The PDK used here is IHP SG13G2 with a modified .lib file: the timing, capacitance and power values were changed, while the .lef, .gds and wire RC files are unchanged. All results below are for the modified .lib, and differ from what the original PDK gives.

### config.mk
export PLATFORM = ihp-sg13g2
export DESIGN_NAME = fetch_queue_flat
export DESIGN_NICKNAME = d
export VERILOG_FILES = /design/src/rtl/fetch_queue_if.sv /design/src/rtl/fetch_queue.sv /design/src/flat_wrapper.sv
export SDC_FILE = /design/constraint.sdc
export NUM_CORES = 1
export LEC_CHECK = 0
export ABC_AREA = 1
export BUFFER_PORTS_ARGS = -buffer_cell sg13g2_buf_2
export CORE_MARGIN = 20
export CORE_UTILIZATION = 42
export DETAILED_ROUTE_END_ITERATION = 16
export LIB_FILES = /design/modified/sg13g2_stdcell_typ_1p20V_25C.lib
export PLACE_DENSITY_LB_ADDON = 0.3
export SYNTH_ARGS = -nofsm -noshare
export SYNTH_HDL_FRONTEND = slang
export SYNTH_SLANG_ARGS = --single-unit
### constraint.sdc
create_clock -name clk -period 1.34 [get_ports clk]
set_input_delay 0.134 -clock clk [delete_from_list [all_inputs] [get_ports clk]]
set_output_delay 0.134 -clock clk [all_outputs]
set_load 0.05 [all_outputs]
### src/rtl/fetch_queue_if.sv
`timescale 1ns/1ps
// fetch_queue_if: handshake bundle between fetch (master) and the fetch queue (slave).
// The same bundle carries the decode-side output handshake; the queue owns the out_* drivers.
// in_*  : fetch -> queue (in_ready back); out_* : queue -> decode (out_ready back).
interface fetch_queue_if;
  logic        in_valid;
  logic        in_ready;
  logic [63:0] in_pc;
  logic [31:0] in_inst;
  logic        in_misal;
  logic        out_valid;
  logic        out_ready;
  logic [63:0] out_pc;
  logic [31:0] out_inst;
  logic        out_misal;

  modport master (
    output in_valid, in_pc, in_inst, in_misal, out_ready,
    input  in_ready, out_valid, out_pc, out_inst, out_misal
  );

  modport slave (
    input  in_valid, in_pc, in_inst, in_misal, out_ready,
    output in_ready, out_valid, out_pc, out_inst, out_misal
  );
endinterface

### src/rtl/fetch_queue.sv
`timescale 1ns/1ps
// fetch_queue: circular FIFO of {pc, inst, misal} decoupling fetch from decode; flushed on redirect.
// Latency: 1 cycle push-to-head; 0 cycles on an empty queue when FETCHQ_BYPASS_EN is defined.
// Backpressure: in_ready drops when full or flushing; a full queue refuses pushes even if popping.
// Ports: clk, rst (async, active-low), flush (redirect), fq (slave side of fetch_queue_if),
//        count (occupancy, 0..DEPTH). Optional macro: FETCHQ_BYPASS_EN.
module fetch_queue #(
  parameter int DEPTH = 4,
  parameter int PTR_W = 2
) (
  input  logic           clk,
  input  logic           rst,
  input  logic           flush,
  fetch_queue_if.slave   fq,
  output logic [PTR_W:0] count
);

  typedef struct packed {
    logic [63:0] pc;
    logic [31:0] inst;
    logic        misal;
  } entry_t;

  localparam logic [PTR_W:0] CNT_FULL = (PTR_W+1)'(DEPTH);

  entry_t           r_mem [DEPTH];
  logic [PTR_W-1:0] r_wp;
  logic [PTR_W-1:0] r_rp;
  logic [PTR_W:0]   r_count;

  logic   w_full;
  logic   w_empty;
  logic   w_byp;
  logic   w_push;
  logic   w_pop;
  logic   w_store;
  logic   w_deq;
  entry_t w_in;
  entry_t w_head;

  assign w_full  = (r_count == CNT_FULL);
  assign w_empty = (r_count == '0);
  assign w_in    = {fq.in_pc, fq.in_inst, fq.in_misal};

`ifdef FETCHQ_BYPASS_EN
  // Empty queue forwards the incoming entry straight to decode. Held off
  // during reset so decode never sees a valid while the queue is reset.
  assign w_byp = w_empty & fq.in_valid & ~flush & rst;
`else
  assign w_byp = 1'b0;
`endif

  assign fq.in_ready  = ~w_full & ~flush;
  assign fq.out_valid = (~w_empty & ~flush) | w_byp;

  assign w_head       = w_byp ? w_in : r_mem[r_rp];
  assign fq.out_pc    = w_head.pc;
  assign fq.out_inst  = w_head.inst;
  assign fq.out_misal = w_head.misal;

  assign w_push = fq.in_valid & fq.in_ready;
  assign w_pop  = fq.out_valid & fq.out_ready;

  // A bypassed entry that decode takes immediately is never written; a
  // bypassed entry decode refuses is stored like any other push. Only
  // non-bypass pops consume a stored entry.
  assign w_store = w_push & ~(w_byp & fq.out_ready);
  assign w_deq   = w_pop & ~w_byp;

  assign count = r_count;

  always_ff @(posedge clk or negedge rst) begin
    if (!rst) begin
      r_wp    <= '0;
      r_rp    <= '0;
      r_count <= '0;
    end else if (flush) begin
      r_wp    <= '0;
      r_rp    <= '0;
      r_count <= '0;
    end else begin
      if (w_store) r_wp <= r_wp + PTR_W'(1);
      if (w_deq)   r_rp <= r_rp + PTR_W'(1);
      case ({w_store, w_deq})
        2'b10:   r_count <= r_count + (PTR_W+1)'(1);
        2'b01:   r_count <= r_count - (PTR_W+1)'(1);
        default: r_count <= r_count;
      endcase
    end
  end

  // Entries are only cleared by reset; flush just rewinds the pointers.
  always_ff @(posedge clk or negedge rst) begin
    if (!rst) begin
      for (int i = 0; i < DEPTH; i++) r_mem[i] <= '0;
    end else if (w_store) begin
      r_mem[r_wp] <= w_in;
    end
  end

endmodule

### src/flat_wrapper.sv
// flat-port wrapper written by rule: the top's interface ports become plain ports
module fetch_queue_flat 
#(
  parameter int DEPTH = 4,
  parameter int PTR_W = 2
)
  (clk, rst, flush, count, fq_in_valid, fq_in_pc, fq_in_inst, fq_in_misal, fq_out_ready, fq_in_ready, fq_out_valid, fq_out_pc, fq_out_inst, fq_out_misal);
  fetch_queue_if fq_i ();
  input  logic clk;
  input  logic rst;
  input  logic flush;
  output logic [PTR_W:0] count;
  input wire logic [$bits(fq_i.in_valid)-1:0] fq_in_valid;
  input wire logic [$bits(fq_i.in_pc)-1:0] fq_in_pc;
  input wire logic [$bits(fq_i.in_inst)-1:0] fq_in_inst;
  input wire logic [$bits(fq_i.in_misal)-1:0] fq_in_misal;
  input wire logic [$bits(fq_i.out_ready)-1:0] fq_out_ready;
  output wire logic [$bits(fq_i.in_ready)-1:0] fq_in_ready;
  output wire logic [$bits(fq_i.out_valid)-1:0] fq_out_valid;
  output wire logic [$bits(fq_i.out_pc)-1:0] fq_out_pc;
  output wire logic [$bits(fq_i.out_inst)-1:0] fq_out_inst;
  output wire logic [$bits(fq_i.out_misal)-1:0] fq_out_misal;
  assign fq_i.in_valid = fq_in_valid;
  assign fq_i.in_pc = fq_in_pc;
  assign fq_i.in_inst = fq_in_inst;
  assign fq_i.in_misal = fq_in_misal;
  assign fq_i.out_ready = fq_out_ready;
  assign fq_in_ready = fq_i.in_ready;
  assign fq_out_valid = fq_i.out_valid;
  assign fq_out_pc = fq_i.out_pc;
  assign fq_out_inst = fq_i.out_inst;
  assign fq_out_misal = fq_i.out_misal;
  fetch_queue #(.DEPTH(DEPTH), .PTR_W(PTR_W)) u_core (.clk(clk), .rst(rst), .flush(flush), .fq(fq_i), .count(count));
endmodule
### ihp-sg13g2_excerpts/config.mk
# Excerpt of ihp-sg13g2/config.mk
# A value set with ?= is a default, which the design's own settings replace.
export DONT_USE_CELLS += \
sg13g2_lgcp_1 \
sg13g2_sighold \
sg13g2_slgcp_1 \
sg13g2_dfrbp_2
export MIN_ROUTING_LAYER    ?= Metal2
export MAX_ROUTING_LAYER    ?= Metal5
### ihp-sg13g2_excerpts/tech.lef
# Excerpt of ihp-sg13g2/lef/sg13g2_tech.lef
LAYER Metal1
  TYPE ROUTING ;
  DIRECTION HORIZONTAL ;
  PITCH 0.42 ;
  WIDTH 0.16 ;
END Metal1
LAYER Metal2
  TYPE ROUTING ;
  DIRECTION VERTICAL ;
  PITCH 0.48 ;
  WIDTH 0.20 ;
END Metal2
LAYER Metal3
  TYPE ROUTING ;
  DIRECTION HORIZONTAL ;
  PITCH 0.42 ;
  WIDTH 0.20 ;
END Metal3
LAYER Metal4
  TYPE ROUTING ;
  DIRECTION VERTICAL ;
  PITCH 0.48 ;
  WIDTH 0.20 ;
END Metal4
LAYER Metal5
  TYPE ROUTING ;
  DIRECTION HORIZONTAL ;
  PITCH 0.42 ;
  WIDTH 0.20 ;
END Metal5
# Excerpt of ihp-sg13g2/lef/sg13g2_stdcell.lef
SITE CoreSite
  CLASS CORE ;
  SIZE 0.48 BY 3.78 ;
END CoreSite
### ihp-sg13g2_excerpts/setRC.tcl
# Excerpt of ihp-sg13g2/setRC.tcl
# kohm/um and pF/um, for estimates until the routed wires are extracted.
set_layer_rc -layer Metal2 -resistance 2.53519E-03 -capacitance 1.69121E-04
set_layer_rc -layer Metal3 -resistance 1.54329E-03 -capacitance 1.82832E-04
set_layer_rc -layer Metal4 -resistance 6.31424E-04 -capacitance 1.66454E-04
set_layer_rc -layer Metal5 -resistance 6.84051E-04 -capacitance 8.57431E-05
set_wire_rc -signal -resistance 2.07259E-03 -capacitance 1.73072E-04
set_wire_rc -clock -resistance 2.48603E-03 -capacitance 1.44812E-04
### ihp-sg13g2_excerpts/modified/cells.lib
/* Modified .lib (not the original IHP SG13G2 values) */
/* An excerpt, not the whole library; the values are the modified ones that the flow read. Cells:
   for some kinds of gate, the type with the most instances after synthesis (run 1). It also covers
   part of the worst setup path after synthesis (run 1). Delay tables are given for some arcs of
   that path, cut to the rows and columns near its slews and loads. Further tables are examples,
   with their first few index points only. Everything else is left out. */
/* /design/modified/sg13g2_stdcell_typ_1p20V_25C.lib (modified) */
library (sg13g2_stdcell_typ_1p20V_25C) {
  delay_model : table_lookup;
  capacitive_load_unit (1,pf);
  leakage_power_unit : "1pW";
  time_unit : "1ns";
  voltage_unit : "1V";
  input_threshold_pct_fall : 50;
  input_threshold_pct_rise : 50;
  nom_voltage : 1.2;
  output_threshold_pct_fall : 50;
  output_threshold_pct_rise : 50;
  slew_lower_threshold_pct_fall : 20;
  slew_lower_threshold_pct_rise : 20;
  slew_upper_threshold_pct_fall : 80;
  slew_upper_threshold_pct_rise : 80;
  power_lut_template (POWER_7x7ds1) {
    variable_1 : input_transition_time;
    variable_2 : total_output_net_capacitance;
  }
  lu_table_template (TIMING_DELAY_7x7ds1) {
    variable_1 : input_net_transition;
    variable_2 : total_output_net_capacitance;
  }
  power_lut_template (passive_POWER_7x1ds1) {
    variable_1 : input_transition_time;
  }
  cell (sg13g2_a21oi_1) {
    area : 9.072;
    cell_leakage_power : 76.6996;
    pin (Y) {
      direction : "output";
      function : "!((A1*A2)+B1)";
      max_capacitance : 0.3;
      timing () {
        related_pin : "A1";
        timing_sense : negative_unate;
        timing_type : combinational;
        cell_rise (TIMING_DELAY_7x7ds1) {
          index_1 ("0.0186, 0.0966");
          index_2 ("0.039, 0.0648");
          values ( \
            "0.155867, 0.242234", \
            "0.174939, 0.261448" \
          );
        }
      }
      internal_power () {
        related_pin : "B1";
        rise_power (POWER_7x7ds1) {
          index_1 ("0.0186, 0.0966");
          index_2 ("0.001, 0.0234, 0.039");
          values ( \
            "0.00205045, 0.00245955, 0.00242181", \
            "0.0019961, 0.00223201, 0.00227592" \
          );
        }
      }
    }
    pin (A1) {
      direction : "input";
      capacitance : 0.0029235;
    }
    pin (A2) {
      direction : "input";
      capacitance : 0.00295801;
    }
    pin (B1) {
      direction : "input";
      capacitance : 0.00279194;
    }
  }
  cell (sg13g2_buf_16) {
    area : 45.36;
    pin (X) {
      direction : "output";
      function : "A";
      max_capacitance : 4.8;
      timing () {
        related_pin : "A";
        timing_sense : positive_unate;
        timing_type : combinational;
        cell_rise (TIMING_DELAY_7x7ds1) {
          index_1 ("0.174, 0.3294, 0.6408");
          index_2 ("0.001, 0.3744");
          values ( \
            "0.0790774, 0.130789", \
            "0.102866, 0.157431", \
            "0.135561, 0.196982" \
          );
        }
      }
    }
    pin (A) {
      direction : "input";
      capacitance : 0.0131284;
    }
  }
  cell (sg13g2_buf_8) {
    area : 23.5872;
    cell_leakage_power : 955.912;
    pin (X) {
      direction : "output";
      function : "A";
      max_capacitance : 2.4;
    }
    pin (A) {
      direction : "input";
      capacitance : 0.00659565;
    }
  }
  cell (sg13g2_dfrbpq_1) {
    area : 48.9888;
    cell_leakage_power : 510.516;
    pin (Q) {
      direction : "output";
      function : "IQ";
      max_capacitance : 0.3;
      timing () {
        related_pin : "CLK";
        timing_sense : non_unate;
        timing_type : rising_edge;
        cell_rise (TIMING_DELAY_7x7ds1) {
          index_1 ("0.0186, 0.0966");
          index_2 ("0.0234, 0.039, 0.0648");
          values ( \
            "0.163951, 0.196005, 0.249189", \
            "0.192179, 0.224319, 0.277238" \
          );
        }
      }
    }
    pin (CLK) {
      direction : "input";
      capacitance : 0.00232653;
      internal_power () {
        rise_power (passive_POWER_7x1ds1) {
          index_1 ("0.0186, 0.0966");
          values ( \
            "0.0086165, 0.00831519" \
          );
        }
      }
    }
    pin (D) {
      direction : "input";
      capacitance : 0.00119248;
    }
    pin (RESET_B) {
      direction : "input";
      capacitance : 0.00427279;
    }
    ff (IQ,IQN) {
      clear : "RESET_B'";
      clocked_on : "CLK";
      next_state : "D";
    }
  }
  cell (sg13g2_inv_1) {
    area : 5.4432;
    cell_leakage_power : 58.593;
    pin (Y) {
      direction : "output";
      function : "!(A)";
      max_capacitance : 0.3;
      timing () {
        related_pin : "A";
        timing_sense : negative_unate;
        timing_type : combinational;
        cell_rise (TIMING_DELAY_7x7ds1) {
          index_1 ("0.0186, 0.0966");
          index_2 ("0.001, 0.0234");
          values ( \
            "0.0217986, 0.0899907", \
            "0.0422234, 0.135022" \
          );
        }
      }
    }
    pin (A) {
      direction : "input";
      capacitance : 0.00206456;
    }
  }
  cell (sg13g2_nand2_1) {
    area : 7.2576;
    cell_leakage_power : 66.6214;
    pin (Y) {
      direction : "output";
      function : "!(A*B)";
      max_capacitance : 0.3;
    }
    pin (A) {
      direction : "input";
      capacitance : 0.00210673;
    }
    pin (B) {
      direction : "input";
      capacitance : 0.00217403;
    }
  }
  cell (sg13g2_nand2_2) {
    area : 10.8864;
    pin (Y) {
      direction : "output";
      function : "!(A*B)";
      max_capacitance : 0.6;
      timing () {
        related_pin : "A";
        timing_sense : negative_unate;
        timing_type : combinational;
        cell_fall (TIMING_DELAY_7x7ds1) {
          index_1 ("0.174, 0.3294");
          index_2 ("0.001, 0.0468");
          values ( \
            "0.0556226, 0.189376", \
            "0.0702287, 0.241424" \
          );
        }
      }
    }
    pin (A) {
      direction : "input";
      capacitance : 0.00408188;
    }
    pin (B) {
      direction : "input";
      capacitance : 0.00417058;
    }
  }
  cell (sg13g2_nor2_1) {
    area : 7.2576;
    pin (Y) {
      direction : "output";
      function : "!(A+B)";
      max_capacitance : 0.3;
      timing () {
        related_pin : "B";
        timing_sense : negative_unate;
        timing_type : combinational;
        cell_fall (TIMING_DELAY_7x7ds1) {
          index_1 ("0.0186, 0.0966, 0.174");
          index_2 ("0.001, 0.0234, 0.039");
          values ( \
            "0.0144795, 0.0486688, 0.0714193", \
            "0.0285097, 0.0790555, 0.103746", \
            "0.0359988, 0.101744, 0.130804" \
          );
        }
      }
    }
    pin (A) {
      direction : "input";
      capacitance : 0.00276702;
    }
    pin (B) {
      direction : "input";
      capacitance : 0.00265634;
    }
  }
  cell (sg13g2_nor2_2) {
    area : 10.8864;
    cell_leakage_power : 104.492;
    pin (Y) {
      direction : "output";
      function : "!(A+B)";
      max_capacitance : 0.3;
      timing () {
        related_pin : "A";
        timing_sense : negative_unate;
        timing_type : combinational;
        cell_rise (TIMING_DELAY_7x7ds1) {
          index_1 ("0.0186, 0.0966, 0.174");
          index_2 ("0.001, 0.0234, 0.039");
          values ( \
            "0.0260004, 0.070094, 0.10003", \
            "0.0414005, 0.0903527, 0.120814", \
            "0.0492297, 0.106082, 0.13832" \
          );
        }
      }
      internal_power () {
        related_pin : "B";
        rise_power (POWER_7x7ds1) {
          index_1 ("0.0186, 0.0966, 0.174");
          index_2 ("0.001, 0.0234");
          values ( \
            "0.00249921, 0.00297456", \
            "0.00247081, 0.00264008", \
            "0.00266309, 0.00260075" \
          );
        }
      }
    }
    pin (A) {
      direction : "input";
      capacitance : 0.00528102;
    }
    pin (B) {
      direction : "input";
      capacitance : 0.00509993;
    }
  }
  cell (sg13g2_nor3_1) {
    area : 9.072;
    pin (Y) {
      direction : "output";
      function : "!(A+B+C)";
      max_capacitance : 0.3;
      timing () {
        related_pin : "C";
        timing_sense : negative_unate;
        timing_type : combinational;
        cell_rise (TIMING_DELAY_7x7ds1) {
          index_1 ("0.0186, 0.0966, 0.174");
          index_2 ("0.001, 0.0234");
          values ( \
            "0.0362802, 0.168896", \
            "0.0527525, 0.188311", \
            "0.0636225, 0.208327" \
          );
        }
      }
    }
    pin (A) {
      direction : "input";
      capacitance : 0.00273999;
    }
    pin (B) {
      direction : "input";
      capacitance : 0.00275026;
    }
    pin (C) {
      direction : "input";
      capacitance : 0.00263787;
    }
  }
  cell (sg13g2_o21ai_1) {
    area : 9.072;
    cell_leakage_power : 158.3;
    pin (Y) {
      direction : "output";
      function : "!((A1+A2)*B1)";
      max_capacitance : 0.3;
      timing () {
        related_pin : "A1";
        timing_sense : negative_unate;
        timing_type : combinational;
        cell_rise (TIMING_DELAY_7x7ds1) {
          index_1 ("0.0186, 0.0966");
          index_2 ("0.001, 0.0234");
          values ( \
            "0.0641678, 0.214682", \
            "0.0915344, 0.245791" \
          );
        }
      }
    }
    pin (A1) {
      direction : "input";
      capacitance : 0.00246123;
    }
    pin (A2) {
      direction : "input";
      capacitance : 0.00243864;
    }
    pin (B1) {
      direction : "input";
      capacitance : 0.00234303;
    }
  }
}
# results with the modified .lib
# == Word-level counts from Yosys, hierarchy flattened ==
# Index checks and enable logic that the tools add are counted.
# Widths: inputs -> output; s select.
# totals
in_bits,102
output_inout_bits,102
mem_bits_ro,0
mem_count,0
register_bits,395
mem_bits_rw,0
wordCells,51
latch_bits,0
# op_classes
add_sub_neg,4
eq_ne,3
mux,12
n_reduce_logical,5
shift,0
magnitude_cmp,3
multipliers,0
bitwise,9
div_mod_pow,0
# ops
operator,count
$bwmux 388,1
$mux 97,3
$bmux 97 s2,1
$demux 97 s2,1
$mux 2,4
$ge 3x3->1 const B,2
$not 2->3,2
$pmux 3 s2,1
$add 2x1->2 const B,2
$and 1x1->1,4
$reduce_bool 2->1,2
$add 3x1->3 const B,1
$eq 3x3->1 const B,1
$logic_not 3->1,1
$lt 3x1->1 const B,1
$mux 3,1
$not 1->1,3
$reduce_bool 3->1,1
$sub 3x1->3 const B,1
$eq 2x1->1 const B,1
$eq 2x2->1 const B,1
$logic_and 1x1->1,1

# == Longest topological paths before layout ==
# Gate-level depths: netlist (run 1).
# depth
ltp_word,7
depth_mapped,10
ltp_nobuf,8

# == Least setup slack after synthesis (run 1) ==
# No wires, ideal clock.
# synth_timing
path_type,reg-to-reg
from,register u_core.r_count[0] (netlist: u_core.count[0])
to,register u_core.r_count[2] (netlist: u_core.count[2])
t_arrival_ns,0.846
required_ns,1.250
setup_slack_ns,0.404
stages_incl_launch_ff,10
setup_ns,0.090
path_buffers,1
period_less_slack_ns,0.936
path_cell_list,dfrbpq_1 -> buf_16 -> nor2_2 -> a21oi_1 -> nand2_2 -> nor2_1 -> nor2_2 -> nor2_2 -> nor2_1 -> nor3_1
# synth_between
elab_chain_cells,7
word_cells_on_any_way,15
cone_classes,add/sub (2); eq/ne (3); mux (2); bitwise (6); reduce/logical (2)
# synth_lines
element,line,rtl
start: declaration,fetch_queue.sv:29,logic [PTR_W:0] r_count;
start signal: assignment,fetch_queue.sv:85,2'b10: r_count <= r_count + (PTR_W+1)'(1);
start signal: assignment,fetch_queue.sv:86,2'b01: r_count <= r_count - (PTR_W+1)'(1);
start signal: assignment,fetch_queue.sv:87,default: r_count <= r_count;
$logic_not 3->1 *,fetch_queue.sv:42,assign w_empty = (r_count == '0);
$not 1->1 *,fetch_queue.sv:54,assign fq.out_valid = (~w_empty & ~flush) | w_byp;
$and 1x1->1 *,fetch_queue.sv:54,
named net fq_out_valid,flat_wrapper.sv:19,output wire logic [$bits(fq_i.out_valid)-1:0] fq_out_valid;
$and 1x1->1 *,fetch_queue.sv:62,assign w_pop = fq.out_valid & fq.out_ready;
$eq 2x1->1 / $eq 2x2->1 (equally long branches),fetch_queue.sv:84,"case ({w_store, w_deq})"
$pmux 3 s2,fetch_queue.sv:84,
$mux 3,fetch_queue.sv:77,end else if (flush) begin
# The timed path passes the listed nets; every way through them passes the cells marked *.
# A chain may end at the register's enable or synchronous reset.

# == Final worst setup path (run 1) ==
# layout_timing
from,register u_core.r_rp[1]
to,output port fq_out_inst[4]
# layout_between
elab_chain_cells,4
# layout_lines
element,line,rtl
start: declaration,fetch_queue.sv:28,logic [PTR_W-1:0] r_rp;
start signal: assignment,fetch_queue.sv:83,if (w_deq) r_rp <= r_rp + PTR_W'(1);
$not 2->3 (implied by the code),fetch_queue.sv:56,assign w_head = w_byp ? w_in : r_mem[r_rp];
$bmux 97 s2,fetch_queue.sv:56,
$mux 97 (implied by the code) (2 in series),fetch_queue.sv:56,
end: declaration,flat_wrapper.sv:21,output wire logic [$bits(fq_i.out_inst)-1:0] fq_out_inst;
# No other way between the ends. The select of a mux whose other input is x is not followed.

# == The excerpt's cells in the synthesized netlist (run 1) ==
# synth_cell_usage
cell_type,count,total_area_um2
dfrbpq_1,395,19350.6
a21oi_1,309,2803.2
nor2_2,277,3015.5
nand2_1,200,1451.5
nor2_1,125,907.2
inv_1,106,577.0
buf_8,51,1202.9
buf_16,40,1814.4
nor3_1,9,81.6
nand2_2,3,32.7
o21ai_1,1,9.1
other types (8),447,5693.5
total,1963,36939.3

# == Cell delays on the worst setup path before layout (run 1) ==
# No wires, ideal clock.
# synth_path_start
path_type,reg-to-reg
launch_clock_arrival_ns,0.0000
# synth_arcs
cell_type,pins,edge_in_out,in_slew_ns,output_load_pF,arc_delay_ns
dfrbpq_1,CLK to Q,rise to rise,0.0000,0.0634,0.2395
buf_16,A to X,rise to rise,0.1948,0.0207,0.0850
nor2_2,A to Y,rise to fall,0.0186,0.0079,0.0212
a21oi_1,A1 to Y,fall to rise,0.0154,0.0542,0.2058
nand2_2,A to Y,rise to fall,0.2705,0.0107,0.0980
nor2_1,A to Y,fall to rise,0.0759,0.0081,0.0678
nor2_2,A to Y,rise to fall,0.0590,0.0154,0.0393
nor2_2,A to Y,fall to rise,0.0279,0.0027,0.0313
nor2_1,B to Y,rise to fall,0.0202,0.0026,0.0172
nor3_1,C to Y,fall to rise,0.0340,0.0012,0.0406
# synth_capture
t_arrival_ns,0.8456
required_ns,1.2500
setup_slack_ns,0.4044

# results with the modified .lib
==> impl_metrics.py, run 1 <==
metrics = {
    "clock_network": {
        "cts_sinks": 395,
        "cts_tree": "built",
        "numCtsBuffers": 59,
        "cts_resized": 0,
        "clk_path_buf_depth": 3,
        "clk_pin_slew_ps": 20,
        "hold_buffers": 0,
        "cts-root-buf": "buf_16",
        "clk_latency_ps": 170,
        "postCtsSetupRepairBufs": 0,
        "h-tree-depth": 3,
    },
    "yosys": {
        "ys.flop_type": "dfrbpq_1",
        "ys_types": 19,
        "ys_top_cells_by_count": "395 x dfrbpq_1, 309 x a21oi_1, 280 x a21oi_2",
        "avgSynthCellArea_sq_um": 18.8,
        "synth-seq-cells": 395,
        "yosysTopAreaCell": "dfrbpq_1",
        "yosysTopAreaCellShare_pct": 52.4,
        "yosysMostFrequentCell": "dfrbpq_1",
        "syn_nets": 2065,
        "synth_cells": 1963,
        "ys_warn_count": 1,
        "synth_area_leaders": "dfrbpq_1 52%, a21oi_2 11%, nor2_2 8.2%",
        "syn-cell-area_sq_mm": 0.0369,
        "ys_seq_area_share_pct": 52.4,
    },
    "die": {
        "io_pins": 204,
        "num_rows": 77,
        "initial_core_util_pct": 42.9,
        "nWellTaps": 0,
        "dieArea_sq_mm": 0.113,
        "die_h_um": 337,
        "core-area_sq_mm": 0.0862,
        "die_w_um": 337,
    },
    "detailed_routing": {
        "avgRoutedWirePerCell_um": 29.3,
        "drt_iter0_markers": 571,
        "first_pass_iters": 4,
        "via_per_inst": 6.17,
        "drc": 0,
        "ant_nets": 0,
        "vias": 14900,
        "drt-total-wl_um": 70600,
    },
    "finish": {
        "final_area_sq_mm": 0.0408,
        "fin_nets": 2507,
        "post-route-util_pct": 47.3,
        "drive_above_1_share_pct": 37.1,
        "syn_to_final_growth_pct": 10.4,
        "insertedDiodeCount": 0,
    },
    "power": {
        "comb_power_share_pct": 28.6,
        "sequentialPowerShare_pct": 50.2,
        "p_sw_mw": 12.9,
        "p_int_mw": 26.7,
        "peakVddDrop_v": 0.0181,
        "swShare_pct": 32.6,
        "p_leak_nw": 2500,
        "p_clk_share_pct": 21.2,
        "pwr_density_cell_mw_per_mm2": 972,
    },
    "timing": {
        "timing.final.crit_period_ps": 1200,
        "final_max_slew_viol_count": 0,
        "max_slew.worst_pin.slew_ps": 207,
        "period_share_pct": 89.4,
        "finClkSkew_ps": 3.37,
        "drv_fanout": 0,
        "setup_viol": 0,
        "slew_headroom_pct": 91.8,
        "rsz0062_at_grt": "false",
        "max_freq_mhz": 835,
        "finalSetupTns_ps": 0,
        "hold_violations": 0,
    },
    "critical_path": {
        "crit-reg2reg-launch": "u_core.count[0]",
        "cp-end-kind": "output port",
        "r2r-end": "u_core.r_mem[158]",
        "path_max_fanout": 8,
        "worst_r2r_path_depth": 9,
        "worstSetupStartpointType": "flop",
        "path_class": "flop to output port",
        "critPathArrivalTime_ps": 1060,
        "regToRegSetupSlack_ps": 290,
        "required_ps": 1210,
    },
    "hold_path": {
        "hold_path.class": "input port to async pin",
    },
    "place": {
        "placedInstanceArea_sq_mm": 0.0378,
        "post-dp-hpwl_um": 55100,
        "gp_congestion": 0.514,
        "io_buffers": 203,
    },
    "global_route": {
        "grt_usage_pct": 8.06,
        "grt_pass1_wl_um": 110000,
        "gr-total-overflow": 0,
        "antenna_found_initial": 0,
        "grt_max_degree": 9,
        "grt_pass1_vias": 15900,
    },
    "flow_run": {
        "drv_cap": 0,
    },
    "outcome": {
        "status": "finished clean",
    },
}
==> routing by layer <==
metal / global-route usage [%] / vias to the layer above / wire, um
Metal1: - / 7774 / -
Metal5: 0 / - / 9
Metal4: 0.0150 / 2 / 791
Metal3: 13.5 / 130 / 32500
Metal2: 19.2 / 6970 / 37300
==> logic make-up (layout without fill, tap and decap cells) <==
group	count (synthesis)	in the layout	synth area share [%]
AOI/OAI and AO/OA	688	688	21.5
DFF	395	395	52.4
and+or+nand+nor	616	616	14.9
buffers and inverters	264	711	11.2
==> how the worst max path moves through the flow <==
| stage | start | to | slack (ps) | cells after the start |
|---|---|---|---|---|
| after CTS | u_core.r_rp[1] | fq_out_inst[4] | 20 | 7 |
| after detailed placement | fq_in_valid | u_core.r_mem[13] | 240 | 10 |
| after global routing | u_core.r_rp[1] | fq_out_inst[4] | 6 | 7 |
| after floorplan | u_core.count[0] | u_core.count[2] | 400 | 9 |
| after global placement | u_core.r_rp[1] | fq_out_inst[4] | 240 | 7 |
| final | u_core.r_rp[1] | fq_out_inst[4] | 140 | 7 |
==> power by group through the flow <==
stage / Clock [mW] / Sequential [mW] / Combinational, mW
2_1_floorplan: 0 / 19.4 / 8.61
3_3_place_gp: 0 / 19.8 / 11.2
3_5_place_dp: 0 / 19.9 / 11.5
4_1_cts: 8.49 / 19.9 / 11.5
5_1_grt: 8.92 / 20.3 / 12.6
6_report: 8.40 / 19.9 / 11.3
==> registers in the layout (all words and copies together) (netlist names) <==
name          cells
u_core.r_mem    388
u_core.count      3
u_core.r_wp       2
u_core.r_rp       2
==> layout by cell type (no fill, tap or decap) <==
cell | netlist | final
nor2_1 | 125 | 125
buf_16 | 40 | 66
a22oi_1 | 97 | 97
nor3_2 | 2 | 2
inv_2 | 0 | 1
a21oi_1 | 309 | 309
buf_2 | 19 | 263
nor3_1 | 9 | 9
a21oi_2 | 280 | 280
nand2_1 | 200 | 200
inv_4 | 1 | 1
nor2_2 | 277 | 277
a21o_1 | 1 | 1
nand2_2 | 3 | 3
inv_1 | 106 | 105
dfrbpq_1 | 395 | 395
o21ai_1 | 1 | 1
buf_1 | 46 | 275
==> critical path: stages (launching register included) <==
cell and delay (ps):
dfrbpq_1 200, inv_1 110, buf_1 120, buf_1 140, buf_2 120, a21oi_1 30, a22oi_1 70, buf_2 110
==> final cells by class <==
class	instances	area [sq um]
multi-input cells	1304	13500
inverters	107	590
fillers	5019	45400
repair buffers	538	4380
flip-flops and latches	395	19400
clock buffers	66	2990
==> through the flow <==
| stage | cells | hold WS, ps | setup WS (ps) | total power, mW |
|---|---|---|---|---|
| 2_1_floorplan | 1963 | 190 | 404 | 28.0 |
| 3_3_place_gp | 2344 | 196 | 241 | 31.0 |
| 3_5_place_dp | 2344 | 197 | 235 | 31.4 |
| 4_1_cts | 2410 | 99.9 | 22.6 | 39.9 |
| 5_1_grt | 2410 | 114 | 5.93 | 41.8 |
| 6_report | 2410 | 138 | 142 | 39.6 |
Power figures use the tool's default switching activity.
==> run 2, diff against run 1 <==
--- a/config.mk
+++ b/config.mk
@@ -7,10 +7,14 @@
 export LEC_CHECK = 0
 export ABC_AREA = 1
 export BUFFER_PORTS_ARGS = -buffer_cell sg13g2_buf_2
+export CELL_PAD_IN_SITES_DETAIL_PLACEMENT = 1
+export CELL_PAD_IN_SITES_GLOBAL_PLACEMENT = 1
 export CORE_MARGIN = 20
 export CORE_UTILIZATION = 42
+export CTS_CLUSTER_DIAMETER = 40
 export DETAILED_ROUTE_END_ITERATION = 16
 export LIB_FILES = /design/modified/sg13g2_stdcell_typ_1p20V_25C.lib
+export MAX_ROUTING_LAYER = Metal4
 export PLACE_DENSITY_LB_ADDON = 0.3
 export SYNTH_ARGS = -nofsm -noshare
 export SYNTH_HDL_FRONTEND = slang
# results with the modified .lib
==> run 2 against run 1 <==
Effect of this change:
- the run now ends with fanout limit unresolved
- sequential power about the same
- global-route usage rose by 4.5 points
- sequential share of layout area is 3.0 points lower
- design area increased by 6.8%
- count of clock-buffer cells in the layout is 51 higher
- non-clock buffer count increased by 3
- largest power group unchanged
- highest routed layer is now Metal4
==> impl_metrics.py, run 2 (synthesis results as in run 1) <==
metrics = {
    "timing": {
        "slew_headroom_pct": 92.3,
        "finClkSkew_ps": 12.2,
        "period_share_pct": 90.6,
        "timing.final.crit_period_ps": 1210,
        "max_slew.worst_pin.slew_ps": 193,
        "max_freq_mhz": 824,
        "setup_viol": 0,
        "rsz0062_at_grt": "false",
        "hold_ws_ps": 119,
        "hold_violations": 0,
        "final_max_slew_viol_count": 0,
        "finalSetupTns_ps": 0,
        "drv_fanout": 1,
    },
    "finish": {
        "syn_to_final_growth_pct": 17.9,
        "fin_nets": 2558,
        "final_cell_mix": "395 x dfrbpq_1, 309 x a21oi_1, 281 x buf_1",
        "insertedDiodeCount": 0,
        "top_register": "u_core.r_mem",
        "largest_reg_flops": 388,
        "drive_above_1_share_pct": 38.8,
        "fillers": 5534,
        "layout.cells.non_filler": 2518,
        "final_common_cell": "dfrbpq_1",
    },
    "die": {
        "core-area_sq_mm": 0.0862,
        "dieArea_sq_mm": 0.113,
        "initial_core_util_pct": 42.9,
        "nWellTaps": 0,
        "die_w_um": 337,
        "die_h_um": 337,
        "num_rows": 77,
        "io_pins": 204,
    },
    "place": {
        "io_buffers": 203,
        "gp_congestion": 0.643,
        "dp.cells": 2347,
        "post-dp-hpwl_um": 59300,
    },
    "critical_path": {
        "path_max_fanout": 8,
        "crit_slowest_cell": "dfrbpq_1",
        "cp-end-kind": "output port",
        "worstSetupStartpointType": "flop",
        "path_class": "flop to output port",
        "cp_cell_sequence": "buf_1, buf_1, buf_1, buf_1, a21oi_1, a22oi_1, buf_2",
        "crit_top_cell": "buf_1",
        "critical-path-top-delay-family": "buffers and inverters",
        "worst-path-buf-inv": 5,
        "critPathArrivalTime_ps": 1080,
        "required_ps": 1210,
        "cpPeakStageDelay_ps": 150,
    },
    "detailed_routing": {
        "avgRoutedWirePerCell_um": 31.3,
        "ant_nets": 0,
        "wl_metal2_um": 42400,
        "first_pass_iters": 4,
        "drt_iter0_markers": 645,
        "route.metal3.wl_um": 35800,
        "drt-total-wl_um": 78700,
        "via_per_inst": 6.14,
        "drc": 0,
        "vias": 15500,
        "metal4WireLength_um": 501,
    },
    "clock_network": {
        "clk_path_buf_depth": 3,
        "cts-root-buf": "buf_16",
        "clk_latency_ps": 200,
        "cts_resized": 0,
        "postCtsSetupRepairBufs": 0,
        "cts_sinks": 395,
        "hold_buffers": 0,
        "clk_pin_slew_ps": 10,
        "h-tree-depth": 4,
        "cts_tree": "built",
        "numCtsBuffers": 107,
    },
    "global_route": {
        "grt_max_degree": 17,
        "gr-total-overflow": 0,
        "grt_pass1_wl_um": 122000,
        "antenna_found_initial": 0,
        "grt_usage_pct": 12.6,
        "grt_pass1_vias": 17300,
    },
    "outcome": {
        "violations": "fanout limit",
        "status": "finished, violations left",
    },
    "power": {
        "p_leak_nw": 2310,
        "peakVddDrop_v": 0.0281,
        "pwr_density_cell_mw_per_mm2": 1040,
    },
    "flow_run": {
        "drv_cap": 0,
    },
    "hold_path": {
        "hold_path.class": "input port to flop",
    },
}
[run 2: path summary, 6_finish.rpt]
kind	startpoint	end	slack [ps]	cells after the start
max in group asynchronous	rst	u_core.r_mem[173]	740	4
setup / recovery	u_core.r_rp[0]	fq_out_pc[57]	130	7
hold reg to reg	u_core.r_mem[136]	u_core.r_mem[136]	200	2
setup reg to reg	u_core.count[0]	u_core.r_mem[252]	280	9
min in group asynchronous	rst	u_core.r_mem[270]	210	2
hold / removal	fq_in_inst[1]	u_core.r_mem[293]	120	3
[run 2: final cells by class]
class	instances	area, sq um	share of cell area, %
clock buffer	117	5310	12.2
clock inverter	54	428	0.983
inverter	107	588	1.35
multi-input combinational	1304	13500	30.9
sequential	395	19400	44.4
timing repair buffer	541	4400	10.1
[run 2: tightest hold or removal path, cell delays in order]
cell     delay [ps]
buf_2            40
inv_1            80
a21oi_2          40
[run 2: report_power, final]
group / switching [mW] / total, mW / internal (mW)
Sequential: 2.04 / 19.9 / 17.9
Clock: 4.28 / 13.8 / 9.52
Combinational: 8.10 / 11.6 / 3.53
Total: 14.4 / 45.4 / 31.0
[run 2: layer usage]
metal,share of wire [%],GRT usage (%),vias up
Metal5,0,-,-
Metal4,0.64,0.0638,0
Metal3,46,15.3,108
Metal2,54,21.8,7378
Metal1,-,-,7971
[run 2: metrics by stage]
| stage | util, % | power [mW] | cell area (sq um) | setup WS [ps] |
|---|---|---|---|---|
| after floorplan | - | 28.0 | 36900 | 404 |
| after global placement | 43.9 | 31.2 | 37800 | 257 |
| after detailed placement | 43.9 | 31.6 | 37800 | 231 |
| after CTS | 50.5 | 45.7 | 43500 | 74.0 |
| final | 50.5 | 45.4 | 43500 | 127 |
| after global routing | 50.5 | 47.7 | 43500 | 13.3 |
==> run 3, diff against run 2 <==
--- a/config.mk
+++ b/config.mk
@@ -14,8 +14,8 @@
 export CTS_CLUSTER_DIAMETER = 40
 export DETAILED_ROUTE_END_ITERATION = 16
 export LIB_FILES = /design/modified/sg13g2_stdcell_typ_1p20V_25C.lib
-export MAX_ROUTING_LAYER = Metal4
 export PLACE_DENSITY_LB_ADDON = 0.3
+export RECOVER_POWER = 25
 export SYNTH_ARGS = -nofsm -noshare
 export SYNTH_HDL_FRONTEND = slang
 export SYNTH_SLANG_ARGS = --single-unit
# results with the modified .lib
==> run 3 against run 2 <==
Effect of this change:
- the run still ends with fanout limit unresolved
- via count is essentially flat
- combinational power is essentially flat
- count of clock-buffer cells in the layout is the same
- die area is the same
- first-iteration DRC count grew 8.2%
- clock power is essentially flat
- final cell count is the same
- hold slack gained 3.6 ps
- critical path depth is the same
==> impl_metrics.py, run 3 (synthesis results as in run 1) <==
metrics = {
    "outcome": {
        "status": "finished, violations left",
        "violations": "fanout limit",
    },
    "clock_network": {
        "h-tree-depth": 4,
        "numCtsBuffers": 107,
        "hold_buffers": 0,
        "postCtsSetupRepairBufs": 0,
        "cts_sinks": 395,
        "clk_path_buf_depth": 3,
        "clk_latency_ps": 200,
        "cts-root-buf": "buf_16",
        "cts_resized": 0,
        "clk_pin_slew_ps": 10,
        "cts_tree": "built",
    },
    "detailed_routing": {
        "avgRoutedWirePerCell_um": 31.3,
        "drt-total-wl_um": 78700,
        "ant_nets": 0,
        "first_pass_iters": 4,
        "vias": 15400,
        "drc": 0,
        "drt_iter0_markers": 698,
        "via_per_inst": 6.13,
    },
    "finish": {
        "syn_to_final_growth_pct": 17.8,
        "fin_nets": 2558,
        "final_area_sq_mm": 0.0435,
        "drive_above_1_share_pct": 38.4,
        "insertedDiodeCount": 0,
        "final_common_cell": "dfrbpq_1",
        "largest_reg_flops": 388,
        "top_register": "u_core.r_mem",
        "fillers": 5541,
        "final_cell_mix": "395 x dfrbpq_1, 309 x a21oi_1, 291 x buf_1",
    },
    "timing": {
        "max_freq_mhz": 828,
        "finClkSkew_ps": 11.9,
        "drv_fanout": 1,
        "setup_viol": 0,
        "max_slew.worst_pin.slew_ps": 198,
        "slew_headroom_pct": 92.1,
        "final_max_slew_viol_count": 0,
        "rsz0062_at_grt": "false",
        "hold_violations": 0,
        "finalSetupTns_ps": 0,
        "period_share_pct": 90.1,
        "timing.final.crit_period_ps": 1210,
    },
    "critical_path": {
        "worstSetupStartpointType": "flop",
        "cp-end-kind": "output port",
        "required_ps": 1210,
        "critPathArrivalTime_ps": 1070,
        "path_class": "flop to output port",
        "path_max_fanout": 8,
    },
    "place": {
        "gp_congestion": 0.518,
        "io_buffers": 203,
        "post-dp-hpwl_um": 59300,
        "placedInstanceArea_sq_mm": 0.0378,
    },
    "die": {
        "num_rows": 77,
        "die_h_um": 337,
        "io_pins": 204,
        "initial_core_util_pct": 42.9,
        "die_w_um": 337,
        "core-area_sq_mm": 0.0862,
        "dieArea_sq_mm": 0.113,
        "nWellTaps": 0,
    },
    "global_route": {
        "grt_usage_pct": 9.12,
        "grt_pass1_vias": 17100,
        "grt_max_degree": 17,
        "antenna_found_initial": 0,
        "gr-total-overflow": 0,
        "grt_pass1_wl_um": 122000,
    },
    "flow_run": {
        "drv_cap": 0,
    },
    "power": {
        "peakVddDrop_v": 0.0281,
        "p_leak_nw": 2310,
        "pwr_density_cell_mw_per_mm2": 1040,
    },
    "hold_path": {
        "hold_path.class": "input port to flop",
    },
}
run 3: cell types whose count changed in the layout (fill, tap and decap cells not counted):
| cell | previous run | this run |
|---|---|---|
| buf_1 | 281 | 291 |
| buf_2 | 260 | 250 |
run 3: per-stage QoR:
stage          total power [mW]  setup slack (ps)  util, %  cells  hold slack [ps]
2_1_floorplan              28.0               404        -   1963              190
3_3_place_gp               31.2               257     43.9   2347              196
3_5_place_dp               31.6               231     43.9   2347              197
4_1_cts                    45.7              74.0     50.5   2518             61.8
5_1_grt                    47.7              12.0     50.5   2518             57.7
6_report                   45.4               133     50.5   2518              123
run 3: area by class of cell:
cell class	count	area [sq um]	area share, %
Clock buffer	117	5310	12.2
Clock inverter	54	428	0.984
Inverter	107	588	1.35
Multi-Input combinational cell	1304	13500	30.9
Sequential cell	395	19400	44.5
Timing Repair Buffer	541	4380	10.1
run 3: worst paths after layout:
kind                              startpoint                 to  slack, ps  depth (start not counted)
max                           u_core.r_rp[0]      fq_out_pc[57]        130                          7
min                             fq_in_pc[62]  u_core.r_mem[386]        120                          3
min reg2reg                u_core.r_mem[136]  u_core.r_mem[136]        200                          2
max in group asynchronous                rst  u_core.r_mem[300]        540                          5
min in group asynchronous                rst  u_core.r_mem[270]        280                          2
max reg2reg                  u_core.count[0]  u_core.r_mem[252]        280                          9
run 3: routing by layer:
| layer | global-route usage [%] | routed length, um | part of all wire, % | vias up |
|---|---|---|---|---|
| Metal3 | 15.3 | 35700 | 45 | 115 |
| Metal4 | 0.0638 | 661 | 0.84 | 0 |
| Metal5 | 0 | 0 | 0 | - |
| Metal1 | - | - | - | 7976 |
| Metal2 | 21.7 | 42300 | 54 | 7356 |
run 3: critical path: stages (launching register included):
cell and delay (ps):
dfrbpq_1 150, buf_1 130, buf_1 130, buf_1 130, buf_1 120, a21oi_1 60
a22oi_1 60, buf_2 100
run 3: where the power goes:
part	internal, mW	switching [mW]
clock	9.52	4.27
combinational	3.53	8.10
sequential	17.9	2.03
total	31.0	14.4
